==> src/rtl/wash_pkg.sv <==
// wash_pkg: shared opcodes, state encoding, actuator bits and instruction field positions
package wash_pkg;
  localparam logic [3:0] OP_NOP  = 4'd0;
  localparam logic [3:0] OP_OUT  = 4'd1;
  localparam logic [3:0] OP_WAIT = 4'd2;
  localparam logic [3:0] OP_JMP  = 4'd3;
  localparam logic [3:0] OP_LDC  = 4'd4;
  localparam logic [3:0] OP_DJNZ = 4'd5;
  localparam logic [3:0] OP_HALT = 4'd6;
  localparam int OP_LSB   = 28;
  localparam int ADDR_LSB = 20;
  localparam int IMM_W    = 20;
  localparam int ACT_VALVE  = 0;
  localparam int ACT_HEATER = 1;
  localparam int ACT_MOTOR  = 2;
  localparam int ACT_DRAIN  = 3;
  typedef enum logic [2:0] {S_IDLE, S_RUN, S_WAIT, S_PAUSE, S_DONE} state_t;
endpackage

==> src/rtl/wash_wait_timer.sv <==
// wash_wait_timer: W-bit tick down-counter; expire marks the tick that takes it from 1 to 0
module wash_wait_timer #(
  parameter int W = 20
) (
  input  logic         clk,
  input  logic         rst_n,
  input  logic         clr,
  input  logic         load,
  input  logic [W-1:0] val,
  input  logic         tick,
  input  logic         freeze,
  output logic [W-1:0] cnt,
  output logic         expire
);
  logic dec;
  assign dec = tick && !freeze && cnt != '0;
  assign expire = dec && cnt == W'(1);
  always_ff @(posedge clk or negedge rst_n)
    if (!rst_n) cnt <= '0;
    else if (clr) cnt <= '0;
    else if (load) cnt <= val;
    else if (dec) cnt <= cnt - W'(1);
endmodule

==> src/rtl/wash_sequencer.sv <==
// wash_sequencer: washer program sequencer (fetch/decode/FSM, timed waits, loops).
// Define WATCHDOG_EN to add the runaway-program instruction watchdog.
module wash_sequencer
  import wash_pkg::*;
#(
  parameter logic [7:0]  START_PC = 8'h00,
  parameter int          WAIT_W   = 20,
  parameter logic [15:0] WDOG_MAX = 16'd4095
) (
  input  logic        clk,
  input  logic        rst_n,
  input  logic        start,
  input  logic        pause,
  input  logic        abort,
  input  logic        tick,
  output logic [7:0]  pc,
  input  logic [31:0] instr,
  output logic [3:0]  act,
  output logic        busy,
  output logic        done,
  output logic        err
);
  state_t st, ret;
  logic [3:0] op, act_r;
  logic [7:0] addr, loop_cnt, lc_dec, pc_inc, pc_nxt;
  logic [IMM_W-1:0] imm;
  logic [WAIT_W-1:0] wait_cnt;
  logic run, wait_go, expire, wdog_trip;
  assign op = instr[OP_LSB +: 4];
  assign addr = instr[ADDR_LSB +: 8];
  assign imm = instr[IMM_W-1:0];
  assign pc_inc = pc + 8'd1;
  assign lc_dec = loop_cnt - 8'd1;
  assign run = st == S_RUN && !abort && !pause;
  assign wait_go = op == OP_WAIT && imm != '0;
  assign pc_nxt = (op == OP_JMP || (op == OP_DJNZ && lc_dec != 8'd0)) ? addr :
                  (op == OP_HALT || wait_go) ? pc : pc_inc;
  // act is held in act_r across a pause; the pin is forced low while paused for door safety
  assign act = st == S_PAUSE ? 4'd0 : act_r;
  assign busy = st == S_RUN || st == S_WAIT || st == S_PAUSE;
  assign done = st == S_DONE;
  wash_wait_timer #(.W(WAIT_W)) u_timer (
    .clk    (clk),
    .rst_n  (rst_n),
    .clr    (abort),
    .load   (run && wait_go),
    .val    (WAIT_W'(imm)),
    .tick   (tick),
    .freeze (st != S_WAIT || pause),
    .cnt    (wait_cnt),
    .expire (expire)
  );
`ifdef WATCHDOG_EN
  logic [15:0] wdog;
  always_ff @(posedge clk or negedge rst_n)
    if (!rst_n) wdog <= '0;
    else if (abort || ((st == S_IDLE || st == S_DONE) && start)) wdog <= '0;
    else if (run) wdog <= wdog + 16'd1;
  assign wdog_trip = run && wdog + 16'd1 == WDOG_MAX;
`else
  logic unused_wdog;
  assign unused_wdog = ^WDOG_MAX;
  assign wdog_trip = 1'b0;
`endif
  always_ff @(posedge clk or negedge rst_n)
    if (!rst_n) begin
      st <= S_IDLE;
      ret <= S_RUN;
      pc <= '0;
      act_r <= '0;
      err <= 1'b0;
      loop_cnt <= '0;
    end else if (abort) begin
      st <= S_IDLE;
      pc <= '0;
      act_r <= '0;
      loop_cnt <= '0;
    end else begin
      case (st)
        S_IDLE, S_DONE: if (start) begin
          pc <= START_PC;
          err <= 1'b0;
          st <= S_RUN;
        end
        S_RUN: if (pause) begin
          st <= S_PAUSE;
          ret <= S_RUN;
        end else begin
          pc <= pc_nxt;
          if (op == OP_OUT) act_r <= imm[3:0];
          if (op == OP_LDC) loop_cnt <= imm[7:0];
          if (op == OP_DJNZ) loop_cnt <= lc_dec;
          if (wait_go) st <= S_WAIT;
          if (op == OP_HALT) begin
            st <= S_DONE;
            act_r <= '0;
          end
          if (op > OP_HALT) err <= 1'b1;
          if (wdog_trip) begin
            st <= S_DONE;
            act_r <= '0;
            err <= 1'b1;
          end
        end
        S_WAIT: if (pause) begin
          st <= S_PAUSE;
          ret <= S_WAIT;
        end else if (expire) begin
          pc <= pc_inc;
          st <= S_RUN;
        end
        S_PAUSE: if (!pause) st <= ret;
        default: st <= S_IDLE;
      endcase
    end
endmodule

==> config.mk <==
export PLATFORM = asap7
export DESIGN_NAME = wash_sequencer
export DESIGN_NICKNAME = d
export VERILOG_FILES = /design/src/rtl/wash_pkg.sv /design/src/rtl/wash_wait_timer.sv /design/src/rtl/wash_sequencer.sv
export SDC_FILE = /design/constraint.sdc
export NUM_CORES = 1
export LEC_CHECK = 0
export BUFFER_PORTS_ARGS = -buffer_cell BUFx4_ASAP7_75t_R
export CELL_PAD_IN_SITES_DETAIL_PLACEMENT = 1
export CELL_PAD_IN_SITES_GLOBAL_PLACEMENT = 1
export CORE_MARGIN = 0.75
export CORE_UTILIZATION = 51
export CORNER = TC
export CTS_BUF_LIST = BUFx4_ASAP7_75t_R
export CTS_CLUSTER_SIZE = 25
export DETAILED_ROUTE_END_ITERATION = 8
export HOLD_SLACK_MARGIN = 6.0
export PLACE_DENSITY = 0.9
export SLEW_MARGIN = 20
export SYNTH_ARGS = -nofsm -noshare
export SYNTH_HDL_FRONTEND = slang
export SYNTH_SLANG_ARGS = --single-unit
==> constraint.sdc <==
# times in ps, capacitances in fF
create_clock -name clk -period 738 [get_ports clk]
set_clock_uncertainty 20 [all_clocks]
set_input_delay 221.4 -clock clk [delete_from_list [all_inputs] [get_ports clk]]
set_output_delay 221.4 -clock clk [all_outputs]
set_load 1 [all_outputs]
==> flow_summary.ini, run 1 <==
[yosys]
synth.ff_latch_count = 46
synth_cells = 400
yosysUniqueCellTypes = 35
synth_sequential_area_ratio = 0.339
cell_taking_the_most_area_after_synthesis = DFFASRHQNx1_ASAP7_75t_R
synth_area_leaders = DFFASRHQNx1_ASAP7_75t_R, AO21x1_ASAP7_75t_R, AND3x1_ASAP7_75t_R, AND2x2_ASAP7_75t_R, INVx1_ASAP7_75t_R
synth_top_area_share = 0.339
yosysWarningCount = 1
post-synth-top-count-cell = INVx1_ASAP7_75t_R
synthFlopType = DFFASRHQNx1_ASAP7_75t_R
syn_avg_cell_area_um2 = 0.129
synth.cells.most_frequent = INVx1_ASAP7_75t_R, DFFASRHQNx1_ASAP7_75t_R, AO21x1_ASAP7_75t_R, AND3x1_ASAP7_75t_R, AND2x2_ASAP7_75t_R
synth_async_sr_flop_share = 1.00
mappedNetlistArea_um2 = 51.4

[run]
max_capacitance_violation_count = 0

[final_layout]
post_route_cells_drive_above_1_share = 0.287
n_antenna_cell = 0
flow.area_growth_from_synthesis_pct = 16.8
fin_util = 0.619
final_net_count = 524
n_fill_cell = 776

[global_route]
use_m3 = 0.233
via_count_of_the_first_global_routing_pass = 4082
m4_usage = 0.0215
grt_max_degree = 47
grt_pass1_wl_um = 1990
grtUsageTotal = 0.114
grt.overflow.total = 0
grtUsagem2 = 0.271
global_route.peak_usage_layer = M2

[power_and_ir_drop]
power.switching_fraction = 0.426
power.leakage_uw = 0.0448
power.internal_uw = 184
pwr-share-clk = 0.123
p_seq_frac = 0.306
vdd_ir_drop_max_uv = 1580
combinationalPowerShare = 0.571
net-switching-power_uw = 136
power_density_nw_per_um2 = 5320

[clocking]
clock_tree_from_tritoncts = done
clock_path_buffers = 2
cts.sinks = 46
cts_setup_buffers = 0
cts_root_buffer = BUFx4_ASAP7_75t_R
clock_transition_time_at_the_flip_flop_clock_pins_of_the_worst_setup_and_hold_paths_ps = 28
num_cts_buffers = 5
ctsHoldBuffers = 0
worst_skew_pair.late_latency_ps = 59
ctsHtreeMaxLevel = 2
postCtsResizedCells = 0

[die]
rows = 36
floorplan.core_area_um2 = 97.1
design.portCount = 53
design.die.area_um2 = 133
die_h_um = 11.5
initial_utilization = 0.530
die_w_um = 11.5

[sta]
hold-worst-slack_ps = 39.8
setup_repair_after_global_routing_missed_its_margin = no
setup_tns_ps = 0
slew_at_the_pin_with_the_worst_max_slew_slack_ps = 156
finalCriticalPeriod_ps = 543
highest_achievable_clock_rate_ghz = 1.84
period_share = 0.736
finalSetupViolCount = 0
relative_slew_slack = 0.512
final_hold_vio_count = 0
finalMaxSlewViolations = 0

[critical_path]
crit_type = reg -> out
worstPathCellList = INVx1 > AND3x1 > NOR2x1 > BUFx4
path_buf_inv = 2
critical-path-max-stage-delay_ps = 100
crit_path_max_fanout = 11
end_kind = output pin
critical_path.startpoint_type = register
critical_path.top_delay_family = flip-flops
timing.critical_path.slowest_stage_cell = DFFASRHQNx1_ASAP7_75t_R
critPathArrivalTime_ps = 302
worst_ep_required_time_ps = 497

[routing]
first_pass_iteration_count_of_the_detailed_router = 4
detail_route.iter0.violations = 107
drt-vias-per-instance = 7.70
ant_nets = 0
number_of_vias_in_the_routed_layout = 4304
post_drt_wl_per_cell_um = 2.21
totalWireLength_um = 1240
drc = 0

[status]
outcome = complete, no violations

[placement]
gp_congestion = 0.578
dp_hpwl_um = 948
portBuffers = 52

[hold_path]
hp-class = reg -> reg
[kinds of logic (layout without fill, tap and decap cells)]
logic type	after synthesis	count (layout)	share of synthesized area
and+or+nand+nor	152	152	0.282
AOI/OAI and AO/OA	123	123	0.271
buffers and inverters	66	108	0.0697
DFF	46	46	0.339
xor gates and xnor gates	12	12	0.0374
other	1	46	0.000851
[worst register-to-register path, stage by stage (launching register included)]
cell and delay (ps):
DFFASRHQNx1_ASAP7_75t_R 100, NAND2x1_ASAP7_75t_R 27, OR4x1_ASAP7_75t_R 54, AOI211x1_ASAP7_75t_R 65, BUFx3_ASAP7_75t_R 51, AND2x2_ASAP7_75t_R 32
AO21x1_ASAP7_75t_R 15, AO32x1_ASAP7_75t_R 23
[power groups by stage]
stage,clock network [uW],registers [uW],logic (uW)
floorplan,0,91.9,156
global placement,0,99.2,178
detailed placement,0,99.4,181
CTS,39.7,97.7,182
global route,42.2,99.4,191
finish,39.4,97.9,183
[layout by cell type (no fill, tap or decap)]
master                   count
OR5x1_ASAP7_75t_R            2
OR4x1_ASAP7_75t_R           14
OAI22x1_ASAP7_75t_R          5
AO222x2_ASAP7_75t_R          1
TIEHIx1_ASAP7_75t_R         46
OA21x2_ASAP7_75t_R          14
OR2x2_ASAP7_75t_R            8
AOI211x1_ASAP7_75t_R         3
NAND2x1_ASAP7_75t_R         15
DFFASRHQNx1_ASAP7_75t_R     46
INVx1_ASAP7_75t_R           47
AND5x1_ASAP7_75t_R           7
AOI22x1_ASAP7_75t_R          2
NAND3x1_ASAP7_75t_R          1
AND4x1_ASAP7_75t_R          16
NOR2x1_ASAP7_75t_R          20
AO32x1_ASAP7_75t_R          13
OA211x2_ASAP7_75t_R         14
AO221x1_ASAP7_75t_R          2
NOR3x1_ASAP7_75t_R           2
AO211x2_ASAP7_75t_R          2
XNOR2x2_ASAP7_75t_R         10
AND3x1_ASAP7_75t_R          27
XOR2x2_ASAP7_75t_R           2
AND2x4_ASAP7_75t_R           1
AND2x2_ASAP7_75t_R          24
AO21x1_ASAP7_75t_R          39
AND5x2_ASAP7_75t_R           1
AO33x2_ASAP7_75t_R           2
INVx2_ASAP7_75t_R            2
AO22x1_ASAP7_75t_R          11
OAI21x1_ASAP7_75t_R          8
AOI21x1_ASAP7_75t_R          7
BUFx3_ASAP7_75t_R            1
OR3x1_ASAP7_75t_R           14
BUFx4_ASAP7_75t_R           58
[per-stage QoR]
step | cells | total power, uW | setup slack, ps | instance area [um^2]
after floorplan | 445 | 248 | 262 | 53.4
after global placement | 551 | 277 | 198 | 59.4
after detailed placement | 551 | 280 | 193 | 59.4
after CTS | 559 | 319 | 198 | 60.1
after global routing | 559 | 333 | 185 | 60.1
final | 559 | 320 | 195 | 60.1
[final cells by class]
cell class / count / area (um^2) / share of cell area
Clock buffer: 6 / 0.612 / 0.0102
Clock inverter: 2 / 0.117 / 0.00194
Inverter: 47 / 2.06 / 0.0342
Multi-Input combinational cell: 287 / 30.4 / 0.505
Sequential cell: 46 / 17.4 / 0.290
Tap cell: 72 / 2.10 / 0.0349
Tie cell: 46 / 2.01 / 0.0335
Timing Repair Buffer: 53 / 5.39 / 0.0898
[metal layers]
layer / part of all wire / routed length [um]
M2: 0.36 / 443
M3: 0.50 / 617
M4: 0.11 / 133
M5: 0.034 / 42
M6: 0 / 0
M7: 0 / 0
[final timing paths]
path                        startpoint              end  slack (ps)  cells after the start
setup / recovery                 st[1]           act[2]         195                      4
hold / removal             loop_cnt[7]      loop_cnt[7]          40                      1
setup reg to reg                 st[1]  u_timer.cnt[11]         333                      7
hold reg to reg            loop_cnt[7]      loop_cnt[7]          40                      1
max in group asynchronous        rst_n           ret[0]         482                      1
min in group asynchronous        rst_n            pc[0]         159                      1
[flip-flops by register name, indices dropped and copies added, names as in the netlist]
register / cells
err: 1
u_timer.cnt: 20
act_r: 4
st: 3
loop_cnt: 8
ret: 2
pc: 8
(Power assumes the default switching activity.)
==> inputs of run 2 (changes only) <==
--- a/config.mk
+++ b/config.mk
@@ -9,13 +9,13 @@
 export CELL_PAD_IN_SITES_DETAIL_PLACEMENT = 1
 export CELL_PAD_IN_SITES_GLOBAL_PLACEMENT = 1
 export CORE_MARGIN = 0.75
-export CORE_UTILIZATION = 51
+export CORE_UTILIZATION = 47
 export CORNER = TC
 export CTS_BUF_LIST = BUFx4_ASAP7_75t_R
 export CTS_CLUSTER_SIZE = 25
 export DETAILED_ROUTE_END_ITERATION = 8
 export HOLD_SLACK_MARGIN = 6.0
-export PLACE_DENSITY = 0.9
+export PLACE_DENSITY = 0.84
 export SLEW_MARGIN = 20
 export SYNTH_ARGS = -nofsm -noshare
 export SYNTH_HDL_FRONTEND = slang
==> constraint.sdc (replaced) <==
# times in ps, capacitances in fF
create_clock -name clk -period 545 [get_ports clk]
set_clock_uncertainty 20 [all_clocks]
set_input_delay 163.5 -clock clk [delete_from_list [all_inputs] [get_ports clk]]
set_output_delay 163.5 -clock clk [all_outputs]
set_load 1 [all_outputs]
==> flow_summary.ini, run 2 (same netlist as run 1, synthesis figures left out) <==
[status]
outcome = complete, no violations

[hold_path]
min_delay_path_depth = 1
hp-class = reg -> reg

[sta]
relative_slew_slack = 0.627
final_hold_vio_count = 0
setup_repair_after_global_routing_missed_its_margin = no
finalCriticalPeriod_ps = 489
timing.final.ws_setup_ps = 56.3
finalSetupViolCount = 0
hold-worst-slack_ps = 40.6
finalMaxSlewViolations = 0
period_share = 0.897
setup_tns_ps = 0
highest_achievable_clock_rate_ghz = 2.05
slew_at_the_pin_with_the_worst_max_slew_slack_ps = 119

[global_route]
grt_max_degree = 47
via_count_of_the_first_global_routing_pass = 4180
grt.overflow.total = 0
grt_pass1_wl_um = 2040
grtUsageTotal = 0.112

[routing]
drc = 0
drt-vias-per-instance = 7.67
totalWireLength_um = 1280
topRoutingLayerUsed = M5
number_of_vias_in_the_routed_layout = 4332
first_pass_iteration_count_of_the_detailed_router = 4
wl_m4_um = 120
detail_route.iter0.violations = 138
ant_nets = 0
wl_m3_um = 659
wl_m2_um = 475
post_drt_wl_per_cell_um = 2.27

[final_layout]
regMostFlops = u_timer.cnt
final-seq-area_um2 = 17.4
post_route_cells_drive_above_1_share = 0.290
area_of_combinational_cells_with_multiple_inputs_um2 = 30.4
flow.area_growth_from_synthesis_pct = 17.5
n_fill_cell = 793
biggest_regs = u_timer.cnt: 20 flops, loop_cnt: 8 flops, pc: 8 flops
largest_register_ff_count = 20
most-common-layout-cells = BUFx4_ASAP7_75t_R, INVx1_ASAP7_75t_R, DFFASRHQNx1_ASAP7_75t_R, TIEHIx1_ASAP7_75t_R, AO21x1_ASAP7_75t_R
n_antenna_cell = 0
final_net_count = 526
most_common_cell_after_layout_fill_and_taps_aside = BUFx4_ASAP7_75t_R

[critical_path]
worst_ep_required_time_ps = 362
end_kind = output pin
critPathArrivalTime_ps = 305
worstPathCellList = INVx1 > AND3x1 > NOR2x1 > BUFx4
crit_type = reg -> out
timing.critical_path.slowest_stage_cell = DFFASRHQNx1_ASAP7_75t_R
crit_path_max_fanout = 11
critical-path-max-stage-delay_ps = 101
worst_r2r_path_depth = 6
critical_path.startpoint_type = register

[placement]
gp_congestion = 0.586
dp_hpwl_um = 982
pre_cts_slack_ps = 89.9
portBuffers = 52

[clocking]
clock_transition_time_at_the_flip_flop_clock_pins_of_the_worst_setup_and_hold_paths_ps = 29
cts.sinks = 46
clock_path_buffers = 2
cts_setup_buffers = 0
worst_skew_pair.late_latency_ps = 60
ctsHtreeMaxLevel = 2
clock_tree_from_tritoncts = done
postCtsResizedCells = 0
num_cts_buffers = 5
cts_root_buffer = BUFx4_ASAP7_75t_R
ctsHoldBuffers = 0

[power_and_ir_drop]
vdd_ir_drop_max_uv = 3010
pwr-share-clk = 0.126
power.leakage_uw = 0.0452
power.internal_uw = 247
power_density_nw_per_um2 = 7200
combinationalPowerShare = 0.568
power.switching_fraction = 0.431
p_seq_frac = 0.306
net-switching-power_uw = 188

[die]
rows = 38
design.die.area_um2 = 143
die_w_um = 12.0
die_h_um = 12.0
initial_utilization = 0.481
design.portCount = 53
floorplan.core_area_um2 = 107

[run]
max_capacitance_violation_count = 0
run 2: final timing paths:
path / endpoint / slack, ps / from
max: act[0] / 56 / st[1]
min: ret[0] / 41 / ret[0]
max reg2reg: pc[4] / 167 / st[0]
min reg2reg: ret[0] / 41 / ret[0]
max in group asynchronous: ret[0] / 344 / rst_n
min in group asynchronous: loop_cnt[7] / 99 / rst_n
run 2: per-layer routing:
layer / GRT usage / vias up
M4: 0.0187 / 45
M6: 0 / 0
M2: 0.268 / 2427
M1: - / 1595
M7: 0 / -
M3: 0.237 / 265
M5: 0.0197 / 0
run 2: area by class of cell:
type                    instances  share of cell area
repair buffers                 55              0.0922
well taps                      76              0.0367
flip-flops and latches         46               0.289
clock buffers                   5             0.00845
tie cells                      46              0.0333
inverters                      47              0.0340
multi-input cells             287               0.503
clock inverters                 3             0.00410
run 2: worst max-delay path, delay by kind of cell (launching register included):
family        cells  cell delay (ps)
flops             1              101
simple gates      2               72
buf+inv           2               70
run 2: power by group through the flow:
stage	clock [uW]	sequential, uW	combinational (uW)
2_1_floorplan	0	124	212
3_3_place_gp	0	134	240
3_5_place_dp	0	135	245
4_1_cts	55.6	133	245
5_1_grt	58.1	135	258
6_report	54.7	133	247
run 2: metrics by stage:
step,utilization,cell area (um^2),power [uW],std cells
after CTS,0.565,60.4,434,565
after global placement,0.558,59.6,375,557
after detailed placement,0.558,59.6,380,557
after floorplan,-,53.4,336,445
final,0.565,60.4,435,565
after global routing,0.565,60.4,451,565
==> inputs of run 3 (changes only) <==
==> constraint.sdc (replaced) <==
# times in ps, capacitances in fF
create_clock -name clk -period 545 [get_ports clk]
set_clock_uncertainty 20 [all_clocks]
set_input_delay 54.5 -clock clk [delete_from_list [all_inputs] [get_ports clk]]
set_output_delay 54.5 -clock clk [all_outputs]
set_load 1 [all_outputs]
==> flow_summary.ini, run 3 (same netlist as run 1, synthesis figures left out) <==
[power_and_ir_drop]
combinationalPowerShare = 0.565
power_density_nw_per_um2 = 7270
vdd_ir_drop_max_uv = 2760
power.leakage_uw = 0.0452
power.internal_uw = 248
p_seq_frac = 0.301
net-switching-power_uw = 192
power.switching_fraction = 0.436
pwr-share-clk = 0.134

[critical_path]
timing.critical_path.slowest_stage_cell = DFFASRHQNx1_ASAP7_75t_R
crit_path_max_fanout = 25
critical-path-max-stage-delay_ps = 98
critPathArrivalTime_ps = 408
worst_ep_required_time_ps = 569
worstPathCellList = NAND2x1 > OR4x1 > AOI211x1 > BUFx3 > OR3x1 > AND2x4 > AO32x1
critical_path.startpoint_type = register
end_kind = register
crit_type = reg -> reg

[final_layout]
n_antenna_cell = 0
biggest_regs = u_timer.cnt: 20 flops, loop_cnt: 8 flops, pc: 8 flops
final_net_count = 527
most_common_cell_after_layout_fill_and_taps_aside = BUFx4_ASAP7_75t_R
post_route_cells_drive_above_1_share = 0.292
most-common-layout-cells = BUFx4_ASAP7_75t_R, INVx1_ASAP7_75t_R, DFFASRHQNx1_ASAP7_75t_R, TIEHIx1_ASAP7_75t_R, AO21x1_ASAP7_75t_R
regMostFlops = u_timer.cnt
flow.area_growth_from_synthesis_pct = 17.7
largest_register_ff_count = 20

[global_route]
grt_max_degree = 47
grtUsageTotal = 0.111
grt_pass1_wl_um = 1990
grt.overflow.total = 0
via_count_of_the_first_global_routing_pass = 4035

[die]
floorplan.core_area_um2 = 107
die_w_um = 12.0
initial_utilization = 0.481
die_h_um = 12.0
rows = 38
design.portCount = 53
design.die.area_um2 = 143

[routing]
number_of_vias_in_the_routed_layout = 4400
wl_m2_um = 496
detail_route.iter0.violations = 137
totalWireLength_um = 1280
wl_m4_um = 124
wl_m3_um = 616
first_pass_iteration_count_of_the_detailed_router = 4
drt-vias-per-instance = 7.77
ant_nets = 0
post_drt_wl_per_cell_um = 2.25
drc = 0

[clocking]
worst_skew_pair.late_latency_ps = 61
cts_root_buffer = BUFx4_ASAP7_75t_R
cts.sinks = 46
num_cts_buffers = 5
clock_transition_time_at_the_flip_flop_clock_pins_of_the_worst_setup_and_hold_paths_ps = 30
postCtsResizedCells = 0
clock_path_buffers = 2
clock_tree_from_tritoncts = done
ctsHtreeMaxLevel = 2

[status]
outcome = complete, no violations

[sta]
finalCriticalPeriod_ps = 383
finalMaxSlewViolations = 0
setup_repair_after_global_routing_missed_its_margin = no
period_share = 0.703
slew_at_the_pin_with_the_worst_max_slew_slack_ps = 155
highest_achievable_clock_rate_ghz = 2.61
finalSetupViolCount = 0
final_hold_vio_count = 0
relative_slew_slack = 0.515
setup_tns_ps = 0
timing.final.ws_setup_ps = 162

[placement]
dp_hpwl_um = 958
gp_congestion = 0.563
pre_cts_slack_ps = 168
portBuffers = 52

[hold_path]
hp-class = in -> async

[run]
max_capacitance_violation_count = 0
## run 3: changes by cell type in the layout (fill, tap and decap cells not counted), sizes merged
cell	previous run	this run
BUF	60	61
## run 3: per-layer routing
| layer | vias to the layer above | track usage | share of wire |
|---|---|---|---|
| M7 | - | 0 | 0 |
| M4 | 48 | 0.0219 | 0.097 |
| M5 | 0 | 0.0283 | 0.031 |
| M2 | 2462 | 0.273 | 0.39 |
| M1 | 1597 | - | - |
| M3 | 293 | 0.219 | 0.48 |
| M6 | 0 | 0 | 0 |
## run 3: cell type report
type | count | area, um^2
Tie cell | 46 | 2.01
Clock buffer | 5 | 0.510
Timing Repair Buffer | 56 | 5.61
Tap cell | 76 | 2.22
Sequential cell | 46 | 17.4
Multi-Input combinational cell | 287 | 30.4
Fill cell | 808 | 46.4
Inverter | 47 | 2.06
Clock inverter | 3 | 0.306
## run 3: repair_timing
item	CTS	global route
hold buffers	3	0
setup buffers	0	0
hold endpoints to repair	47	0
endpoints found under the setup margin	0	0
## run 3: worst paths after layout
| check | cells after the start | end | slack [ps] | startpoint |
|---|---|---|---|---|
| worst max-delay path | 7 | u_timer.cnt[11] | 162 | st[1] |
| worst min-delay path | 2 | loop_cnt[2] | 5 | rst_n |
| worst max register to register | 7 | u_timer.cnt[11] | 162 | st[1] |
| worst min register to register | 1 | loop_cnt[4] | 40 | loop_cnt[4] |
| max in group asynchronous | 2 | ret[0] | 442 | rst_n |
| min in group clk | 2 | ret[1] | 11 | pause |
## run 3: worst max-delay path, delay by kind of cell (launching register included)
kind	cells	cell delay, ps
flip-flops	1	98
AO/OA/AOI/OAI	2	51
buffers and inverters	1	44
AND/OR/NAND/NOR	4	149
## run 3: power groups by stage
stage	Sequential [uW]	Combinational [uW]	Clock (uW)
after global placement	134	242	0
after CTS	132	246	59.3
after floorplan	124	212	0
after detailed placement	134	245	0
after global routing	134	258	62.5
final	132	249	58.9
## run 3: per-stage QoR
| step | cell area, um^2 | hold WS [ps] | cells | total power, uW | utilization |
|---|---|---|---|---|---|
| after global placement | 59.5 | 39.6 | 555 | 376 | 0.556 |
| after floorplan | 53.4 | 7.83 | 445 | 336 | - |
| after global routing | 60.5 | 6.17 | 566 | 455 | 0.566 |
| after CTS | 60.5 | 7.13 | 566 | 438 | 0.566 |
| after detailed placement | 59.5 | 41.1 | 555 | 380 | 0.556 |
| final | 60.5 | 4.63 | 566 | 440 | 0.566 |
